===== src/rtl/saturated_sub_accumulator_pkg.sv =====
// Shared saturating-arithmetic helpers and FSM state type for the
// saturating difference accumulator datapath.
package sat_arith_pkg;

  // Wide enough to hold any WIDTH+1 intermediate for practical widths.
  localparam int unsigned CALC_W = 64;

  typedef enum logic {
    ACCUM = 1'b0,
    HOLD  = 1'b1
  } state_e;

  typedef struct packed {
    logic                     clamped;
    logic signed [CALC_W-1:0] value;
  } sat_res_t;

  function automatic logic signed [CALC_W-1:0] sat_max(input int unsigned width);
    logic signed [CALC_W-1:0] one;
    one = {{(CALC_W-1){1'b0}}, 1'b1};
    return (one <<< (width - 1)) - one;
  endfunction

  function automatic logic signed [CALC_W-1:0] sat_min(input int unsigned width);
    return ~sat_max(width);
  endfunction

  function automatic sat_res_t sat_clamp(input logic signed [CALC_W-1:0] x,
                                         input int unsigned width);
    sat_res_t res;
    res.clamped = 1'b0;
    res.value   = x;
    if (x > sat_max(width)) begin
      res.clamped = 1'b1;
      res.value   = sat_max(width);
    end else if (x < sat_min(width)) begin
      res.clamped = 1'b1;
      res.value   = sat_min(width);
    end
    return res;
  endfunction

endpackage


===== src/rtl/saturated_sub_accumulator_subtractor.sv =====
// Combinational saturating subtractor: c = sat(a - b), clamped flags a clamp.
module saturated_subtractor
  import sat_arith_pkg::*;
#(
  parameter int unsigned WIDTH = 8
) (
  input  logic [WIDTH-1:0] a,
  input  logic [WIDTH-1:0] b,
  output logic [WIDTH-1:0] c,
  output logic             clamped
);

  logic signed [WIDTH:0] diff;
  sat_res_t              res;
  logic                  unused_hi;

  always_comb begin
    diff    = {a[WIDTH-1], a} - {b[WIDTH-1], b};
    res     = sat_clamp(CALC_W'(diff), WIDTH);
    c       = res.value[WIDTH-1:0];
    clamped = res.clamped;
  end

  assign unused_hi = ^res.value[CALC_W-1:WIDTH];

endmodule


===== src/rtl/saturated_sub_accumulator.sv =====
// Streaming saturating difference accumulator: folds LEN clamped differences
// into a clamped running sum and presents one result per vector.
module saturated_sub_accumulator
  import sat_arith_pkg::*;
#(
  parameter int unsigned WIDTH = 8,
  parameter int unsigned LEN   = 16
) (
  input  logic             clk,
  input  logic             rst_n,
  input  logic             in_valid,
  output logic             in_ready,
  input  logic [WIDTH-1:0] in_a,
  input  logic [WIDTH-1:0] in_b,
  output logic             out_valid,
  input  logic             out_ready,
  output logic [WIDTH-1:0] out_sum,
  output logic             out_sat
);

  localparam int unsigned      CNT_W = (LEN > 1) ? $clog2(LEN) : 1;
  localparam logic [CNT_W-1:0] LAST  = CNT_W'(LEN - 1);

  state_e            state_q;
  logic [WIDTH-1:0]  acc_q, acc_d;
  logic [CNT_W-1:0]  cnt_q, cnt_d;
  logic              sat_q, sat_d;
  logic [WIDTH-1:0]  sum_q;
  logic              osat_q;

  logic [WIDTH-1:0]      diff;
  logic                  diff_clamped;
  logic signed [WIDTH:0] acc_sum;
  sat_res_t              acc_res;
  logic                  accept;
  logic                  last_beat;
  logic                  unused_hi;

  saturated_subtractor #(.WIDTH(WIDTH)) u_sub (
    .a       (in_a),
    .b       (in_b),
    .c       (diff),
    .clamped (diff_clamped)
  );

  always_comb begin
    accept    = in_valid & (state_q == ACCUM);
    last_beat = (cnt_q == LAST);
    acc_sum   = {acc_q[WIDTH-1], acc_q} + {diff[WIDTH-1], diff};
    acc_res   = sat_clamp(CALC_W'(acc_sum), WIDTH);
    acc_d     = acc_q;
    cnt_d     = cnt_q;
    sat_d     = sat_q;
    if (state_q == HOLD && out_ready) begin
      acc_d = '0;
      cnt_d = '0;
      sat_d = 1'b0;
    end else if (accept) begin
      acc_d = acc_res.value[WIDTH-1:0];
      cnt_d = last_beat ? '0 : cnt_q + 1'b1;
      sat_d = sat_q | diff_clamped | acc_res.clamped;
    end
  end

  assign unused_hi = ^acc_res.value[CALC_W-1:WIDTH];

  // The result registers load from the next-state values so the final beat's
  // contribution is captured on the same edge that enters HOLD.
  always_ff @(posedge clk or negedge rst_n) begin
    if (!rst_n) begin
      state_q <= ACCUM;
      acc_q   <= '0;
      cnt_q   <= '0;
      sat_q   <= 1'b0;
      sum_q   <= '0;
      osat_q  <= 1'b0;
    end else begin
      acc_q <= acc_d;
      cnt_q <= cnt_d;
      sat_q <= sat_d;
      case (state_q)
        ACCUM: begin
          if (accept && last_beat) begin
            state_q <= HOLD;
            sum_q   <= acc_d;
            osat_q  <= sat_d;
          end
        end
        HOLD: begin
          if (out_ready) state_q <= ACCUM;
        end
        default: state_q <= ACCUM;
      endcase
    end
  end

  assign in_ready  = (state_q == ACCUM);
  assign out_valid = (state_q == HOLD);
  assign out_sum   = sum_q;
  assign out_sat   = osat_q;

endmodule


===== config.mk =====
export PLATFORM = ihp-sg13g2
export DESIGN_NAME = saturated_sub_accumulator
export DESIGN_NICKNAME = d
export VERILOG_FILES = /design/src/rtl/saturated_sub_accumulator_pkg.sv /design/src/rtl/saturated_sub_accumulator_subtractor.sv /design/src/rtl/saturated_sub_accumulator.sv
export SDC_FILE = /design/constraint.sdc
export NUM_CORES = 1
export LEC_CHECK = 0
export ABC_AREA = 1
export BUFFER_PORTS_ARGS = -buffer_cell sg13g2_buf_2
export CORE_MARGIN = 20
export CORE_UTILIZATION = 30
export CTS_BUF_LIST = sg13g2_buf_4
export DETAILED_ROUTE_END_ITERATION = 10
export PLACE_DENSITY = 0.58
export SETUP_SLACK_MARGIN = 0.15
export SYNTH_ARGS = -nofsm -noshare
export SYNTH_HDL_FRONTEND = slang
export SYNTH_SLANG_ARGS = --single-unit

===== constraint.sdc =====
create_clock -name clk -period 2.8 [get_ports clk]
set_input_delay 0.14 -clock clk [delete_from_list [all_inputs] [get_ports clk]]
set_output_delay 0.14 -clock clk [all_outputs]
set_load 0.03 [all_outputs]

Word level (Yosys, flattened, before mapping):

Cells that the tools add are included.

* input port bits: 20
* register bits after elaboration: 23
* logic and storage cells: 36

* magnitude comparators: 4
* equal/unequal tests: 1
* muxes and demuxes: 14
* $add $sub $neg: 3
* reduce and logical (&&, ||, !) cells: 4
* bitwise logic cells: 4

Operators with widths (count)
* $mux 65: 4
* $gt 9x8->1 const B: 2
* $lt 9x8->1 const B: 2
* $mux 8: 2
* $mux 4: 3
* $add 8x8->9: 1
* $sub 8x8->9: 1
* $add 4x1->4 const B: 1
* $eq 4x4->1 const B: 1
* $mux 1: 4
* $logic_and 1x1->1: 2
* $or 1x1->1: 2
* $pmux 1 s2: 1
* $reduce_and 2->1: 1
* $reduce_bool 2->1: 1
* $and 1x1->1: 1
* $not 1->1: 1

Depth between registers and ports, before layout:

Gate-level depths: netlist of run 1.

* depth after elaboration: 11
* depth in mapped cells: 31
* depth with buffers taken out: 31

Modules after synthesis:

Synthesis of run 1 repeated with hierarchy kept, for this count alone.

* cell total of the unflattened synthesis: 204
* area, all modules: 2772.2 µm²

By module, submodules not included
* saturated_sub_accumulator: instances 1, cells an instance 147, area an instance 2200.7 µm², seq. area each 1126.7 µm²
* saturated_subtractor: instances 1, cells an instance 57, area an instance 571.5 µm², seq. area each 0.0 µm²

Least setup slack after synthesis of run 1:

OpenSTA, ideal clock, no wires.

* kind: input to register
* start: in in_b[0]
* end: reg sum_q[0] (netlist: out_sum[0])
* stages: 28
* required time: 2676 ps
* arrival time: 1963 ps
* setup slack: 713 ps
* cell sequence: inv_2 > nor2_2 > o21ai_1 > nand2_2 > nand2_2 > nand3_1 > nand2_1 > nand3_1 > a21oi_2 > nand2_2 > nand2_2 > nand2_2 > o21ai_1 > nand2_1 > nand2_2 > nand2_2 > nand2_2 > nand2_2 > nand2_2 > nand2_2 > nand2_2 > nand2_2 > nand3_1 > buf_4 > nand3_1 > nand2_1 > nand3_1 > a21oi_1

* word-level cells in the longest chain between the ends: 10
* elaborated cells on any way between the ends: 12
* those cells by class: 2 x add/sub; 4 x order compare; 6 x mux

Ends and longest elaborated chain
* start: declaration: line saturated_sub_accumulator.sv:14 `input logic [WIDTH-1:0] in_b,`
* $sub 8x8->9 (*): line saturated_sub_accumulator_subtractor.sv:18 `diff = {a[WIDTH-1], a} - {b[WIDTH-1], b};`
* $lt 9x8->1: line saturated_sub_accumulator_pkg.sv:36 `end else if (x < sat_min(width)) begin`
* $mux 65: line saturated_sub_accumulator_pkg.sv:36
* $mux 65 (*): line saturated_sub_accumulator_pkg.sv:33 `if (x > sat_max(width)) begin`
* $add 8x8->9 (*): line saturated_sub_accumulator.sv:49 `acc_sum = {acc_q[WIDTH-1], acc_q} + {diff[WIDTH-1], diff};`
* $lt 9x8->1: line saturated_sub_accumulator_pkg.sv:36
* $mux 65: line saturated_sub_accumulator_pkg.sv:36
* $mux 65 (*): line saturated_sub_accumulator_pkg.sv:33
* $mux 8 (*): line saturated_sub_accumulator.sv:58 `end else if (accept) begin`
* $mux 8 (*): line saturated_sub_accumulator.sv:54 `if (state_q == HOLD && out_ready) begin`
* end signal: assignment: line saturated_sub_accumulator.sv:75 `sum_q <= '0;`
* end signal: assignment: line saturated_sub_accumulator.sv:85 `sum_q <= acc_d;`
* end: declaration: line saturated_sub_accumulator.sv:28 `logic [WIDTH-1:0] sum_q;`

Every way passes the cells marked *; elsewhere a longest branch is shown, timed or not.
A chain may end at the register's enable or synchronous reset.

Final worst setup path of run 1:

* start: in in_b[1]
* end: reg osat_q (netlist: out_sat)

* word-level cells in the longest chain between the ends: 11
* elaborated cells on any way between the ends: 14
* those cells by class: 2 x add/sub; 4 x order compare; 6 x mux; 2 x bitwise

Ends and longest elaborated chain
* $sub 8x8->9 (*): line saturated_sub_accumulator_subtractor.sv:18
* $lt 9x8->1: line saturated_sub_accumulator_pkg.sv:36
* $mux 65: line saturated_sub_accumulator_pkg.sv:36
* $mux 65 (*): line saturated_sub_accumulator_pkg.sv:33
* $add 8x8->9: line saturated_sub_accumulator.sv:49
* $lt 9x8->1: line saturated_sub_accumulator_pkg.sv:36
* $mux 65: line saturated_sub_accumulator_pkg.sv:36
* $mux 65: line saturated_sub_accumulator_pkg.sv:33
* $or 1x1->1 (*): line saturated_sub_accumulator.sv:61 `sat_d = sat_q | diff_clamped | acc_res.clamped;`
* $mux 1 (*): line saturated_sub_accumulator.sv:58
* $mux 1 (*): line saturated_sub_accumulator.sv:54
* end signal: assignment: line saturated_sub_accumulator.sv:86 `osat_q <= sat_d;`
* end: declaration: line saturated_sub_accumulator.sv:29 `logic osat_q;`

Marked as above.

==> run metrics, run 1 <==
multiplexer area fraction after synthesis=0%; max-fanout violation count=0; Internal Power=946 uW; Setup crit end kind=flop; pin count of the biggest net entering global routing=9; Switching Share=32.5%; full die area=19100 um2; area grow syn2layout=13.1%; skew final=3.80 ps; CTS root buf=buf_4; hpwl dp=4070 um; Net Switching=455 uW; Mapped Nets=256; critical path startpoint category=input port; post-synth top area cell=dfrbpq_1; share of cells above drive strength 1=19.9%; simple-gate portion of the synthesized area=39.0%; post-synth top area share=38.8%; Synth cell types=24; WL Metal4=34 um; peak supply drop=3990 uV; CTS Hold Bufs=0; post_cts resized=0; slowest stage cell, crit path=nand3_1; Finished Core Util=35.5%; MaxCap Viol Count=0; CTS tree=done; RSZ-0062 raised after global routing=no; core area=9250 um2; main combinational cell family by area after synthesis=simple AND/OR/NAND/NOR gates; fin crit share=79.1%; crit path from=in_b[1]; Final Slew Violations=0; Cell Rows=25; path depth of the worst reg2reg path=17; Max stage delay on crit path=230 ps; critical path fanouts, max=8; Fmax achieved=451 MHz; CP arrival=2290 ps; Synth Warn #=1; fin nets=298; main area contributors after synthesis=dfrbpq_1 (39%), nand2_1 (14%), inv_1 (6.6%); Remaining Overflow, GRT=0; Post-synth top cells=nand2_1 (57), inv_1 (35), nor2_1 (26); register area share after synthesis=38.8%; wire per inst=17.0 um; die width=138 um; status=completed; worst slew pin tran=263 ps; # DRC=0; prevailing post-synth register cell=dfrbpq_1; vias in the first global route=1542; fill count=629; FF-to-FF End=out_sat$_DFFE_PN0P_; DRT Metal2 WL=2450 um; I/O pin count=31; Die H=138 um; WL Metal3=2230 um; routed wire length=4710 um; FF-to-FF setup slack=1260 ps; GRT Util Overall=3.57%; Req. time, crit path=2880 ps; diode count=0; fin area=3280 um2; first-pass GRT wire length=8050 um; # placed instances=271; hold slack=96.1 ps; cts bufs inserted=5; antenna violations before repair=0; clk sinks=23; DRT iter0 DRCs=57; final cell count without fillers=277; I/O Buffers=30; setup TNS=0 ps; Pleak=0.384 uW; setup bufs post-CTS=0; FF-to-FF Start=acc_q[1]$_DFF_PN0_; DR vias=1413; Worst setup endpoint=out_sat$_DFFE_PN0P_; compound-cell area share of the yosys netlist=8.12%; Max-slew headroom=89.5%; final worst path period need=2220 ps; Worst-path clk slew=40 ps; Mapped Avg Cell Area=12.3 um2; Skew-Pair Late Insertion Delay=190 ps; Final Setup Violations=0; hold crit path type=in2reg; most frequent CP cell=nand2_2; share of total power in sequential cells=49.9%; combinational power share=40.4%; Power Density=427 nW/um2; most common cell in the netlist=nand2_1; XOR/XNOR share of the synthesized area=6.00%; Placement Cell Area=3200 um2; H-tree Lvls=2; Mapped Cells=236; DRT Pass-1 Iters=4; tap cells=0; Seq cells post-synth=23; initial core utilization=31.4%; crit path kind=in2reg; mapped cell area=2900 um2; Vias/cell=5.10; Clock power frac=9.7%; gpl congestion=0.490; Max Root-Sink Buffers=2; Final Hold Vio Count=0; antenna-violating nets left=0
logic make-up (layout without fill, tap and decap cells):
group           after synthesis  in the layout
buf+inv                      40             81
xor+xnor                     12             12
compound gates               24             24
simple gates                137            137
flops                        23             23
registers in the layout (all words and copies together) (netlist names):
register   count
sat_q          1
acc_q          8
out_valid      1
cnt_q          4
out_sat        1
out_sum        8
how the worst min path moves through the flow:
stage                              to  depth (start not counted)              startpoint
2_1_floorplan     out_valid$_DFF_PN0_                          1               out_ready
3_3_place_gp   out_sum[7]$_DFFE_PN0P_                          2  out_sum[7]$_DFFE_PN0P_
3_5_place_dp   out_sum[7]$_DFFE_PN0P_                          2  out_sum[7]$_DFFE_PN0P_
4_1_cts           out_valid$_DFF_PN0_                          2               out_ready
5_1_grt           out_valid$_DFF_PN0_                          2               out_ready
6_report          out_valid$_DFF_PN0_                          2               out_ready
metal layers:
layer   track usage [%]  share of wire, %  vias to the layer above
Metal4                0              0.72                        0
Metal5                0                 0                        -
Metal2             8.62                52                      581
Metal1                -                 -                      826
Metal3             5.98                47                        6
cell type report:
class / count / area (um2) / share of cell area, %
Clock buffer: 5 / 72.6 / 2.21
Multi-Input combinational cell: 173 / 1540 / 47.0
Clock inverter: 1 / 5.44 / 0.166
Timing Repair Buffer: 38 / 330 / 10.1
Inverter: 37 / 205 / 6.25
Sequential cell: 23 / 1130 / 34.3
power groups by stage:
| stage | Clock [uW] | Combinational [uW] | Sequential (uW) |
|---|---|---|---|
| 2_1_floorplan | 0 | 378 | 759 |
| 3_3_place_gp | 0 | 569 | 708 |
| 3_5_place_dp | 0 | 571 | 709 |
| 4_1_cts | 139 | 578 | 701 |
| 5_1_grt | 152 | 650 | 710 |
| 6_report | 136 | 566 | 700 |
worst max-delay path: cells and delay by family:
family          cells  cell delay [ps]
compound gates      2              210
simple gates       27             1850
buf+inv             2               90
placed cells by master (no fill, tap or decap), types with 2 or more instances in the layout:
cell type and count:
inv_2 2, o21ai_1 6, a22oi_1 2, nand3b_1 2, a21oi_1 13, nand3_1 21, or2_1 4, nor2b_1 7
xor2_1 3, dfrbpq_1 23, buf_4 5, a21oi_2 2, xnor2_1 9, buf_1 8, buf_2 30, inv_1 36
nand2_1 57, nor2_1 26, nand2_2 15
per-stage QoR:
stage	total power (uW)	worst slack [ps]
3_5_place_dp	1280	386
2_1_floorplan	1140	713
5_1_grt	1510	214
6_report	1400	584
3_3_place_gp	1280	408
4_1_cts	1420	576
(Power assumes the default switching activity.)
==> inputs of run 2 (changes only) <==
- PLACE_DENSITY: 0.58 -> 0.59
- clock period: 2.8 -> 1.9 ns (I/O delays scaled with it)
==> run metrics, run 2 (same netlist as run 1, synthesis figures left out) <==
status=finished, violations left; failing checks=setup timing; peak supply drop=8570 uV; share of cells above drive strength 1=20.4%; skew final=1.60 ps; CTS root buf=buf_4; tap cells=0; DRT Pass-1 Iters=4; cts bufs inserted=5; Pleak=0.338 uW; Final Slew Violations=0; hold crit path type=in2reg; fill count=601; max-fanout violation count=0; Net Switching=829 uW; final cell count without fillers=373; CTS tree=done; GRT Util Overall=4.50%; Max stage delay on crit path=130 ps; Internal Power=1640 uW; area grow syn2layout=42.6%; routed wire length=6170 um; Fmax achieved=454 MHz; most frequent CP cell=buf_1; # DRC=0; DRT iter0 DRCs=81; DR top layer=Metal4; Die H=138 um; DRT Metal2 WL=3330 um; slowest stage cell, crit path=o21ai_1; power after layout=2470 uW; Final Setup Violations=18; Cell Rows=25; Placement Setup Slack=-375 ps; combinational power share=49.9%; Remaining Overflow, GRT=0; sequential cell area=1130 um2; core area=9250 um2; multi-input logic area=1590 um2; Switching Share=33.6%; fin crit share=116%; most common cell after layout, fill and taps aside=buf_1; Vias/cell=4.93; first-pass GRT wire length=10100 um; CP arrival=2260 ps; Max Root-Sink Buffers=2; Final Hold Vio Count=0; gpl congestion=0.482; Setup crit end kind=flop; Max-slew headroom=91.3%; final worst slack=-301 ps; crit path kind=in2reg; Worst-path clk slew=40 ps; WL Metal3=2620 um; # placed instances=319; clk sinks=23; diode count=0; Power Density=596 nW/um2; MaxCap Viol Count=0; Hold Path Stages=2; DR vias=1839; final worst path period need=2200 ps; fin nets=394; initial core utilization=31.4%; worst slew pin tran=218 ps; antenna violations before repair=0; RSZ-0062 raised after global routing=yes; wire per inst=16.5 um; full die area=19100 um2; I/O Buffers=30; most frequent cells in the layout=buf_1 (95), nand2_1 (48), inv_1 (36), buf_2 (36); hpwl dp=4370 um; I/O pin count=31; critical path startpoint category=input port; H-tree Lvls=2; Skew-Pair Late Insertion Delay=190 ps; WL Metal4=225 um; die width=138 um; path depth of the worst reg2reg path=17; share of total power in sequential cells=42.0%; Clock power frac=8.1%; critical path fanouts, max=2; pin count of the biggest net entering global routing=9; antenna-violating nets left=0; Req. time, crit path=1960 ps; vias in the first global route=1869; Finished Core Util=44.7%
## run 2: power by group through the flow
stage	sequential (uW)	clock, uW	combinational [uW]
floorplan	1120	0	558
CTS	1040	209	1140
detailed placement	1050	0	940
finish	1040	201	1230
global route	1050	227	1370
global placement	1040	0	929
## run 2: metal layers
layer   GRT usage (%)  vias up
Metal5              0        -
Metal4          0.121        0
Metal3           7.02       40
Metal2           11.4      778
Metal1              -     1021
## run 2: area by class of cell
| cell class | instances | share of cell area [%] |
|---|---|---|
| flip-flops and latches | 23 | 27.2 |
| multi-input cells | 173 | 38.3 |
| clock buffers | 5 | 1.75 |
| inverters | 37 | 5.48 |
| clock inverters | 1 | 0.131 |
| repair buffers | 134 | 27.1 |
## run 2: final timing paths
kind | from | slack, ps | end
worst max-delay path | in_b[0] | -300 | out_sum[3]$_DFFE_PN0P_
worst min-delay path | out_ready | 60 | out_valid$_DFF_PN0_
worst max register to register | acc_q[1]$_DFF_PN0_ | 280 | out_sum[3]$_DFFE_PN0P_
worst min register to register | out_sum[7]$_DFFE_PN0P_ | 300 | out_sum[7]$_DFFE_PN0P_
max in group asynchronous | rst_n | 1310 | acc_q[0]$_DFF_PN0_
min in group asynchronous | rst_n | 120 | cnt_q[3]$_DFFE_PN0P_
## run 2: metrics by stage
step                      hold slack, ps  TNS (ps)  cell area (um2)
after floorplan                      178     -1710             2920
after global placement               255     -4690             3570
after detailed placement             255     -5820             3570
after CTS                           53.9     -1860             4060
after global routing                67.9     -8020             4140
final                               58.3     -3620             4140
## run 2: critical path, delay by kind of cell
kind / cells / cell delay (ps)
buf+inv: 17 / 1110
simple gates: 8 / 510
xor+xnor: 3 / 300
compound gates: 2 / 230
## run 2: repair_timing
item                                    CTS  global route
gates resized for setup                  17             8
hold buffers                              0             0
setup buffers                            43             5
endpoints found under the setup margin   18            18
pin swaps                                12            10
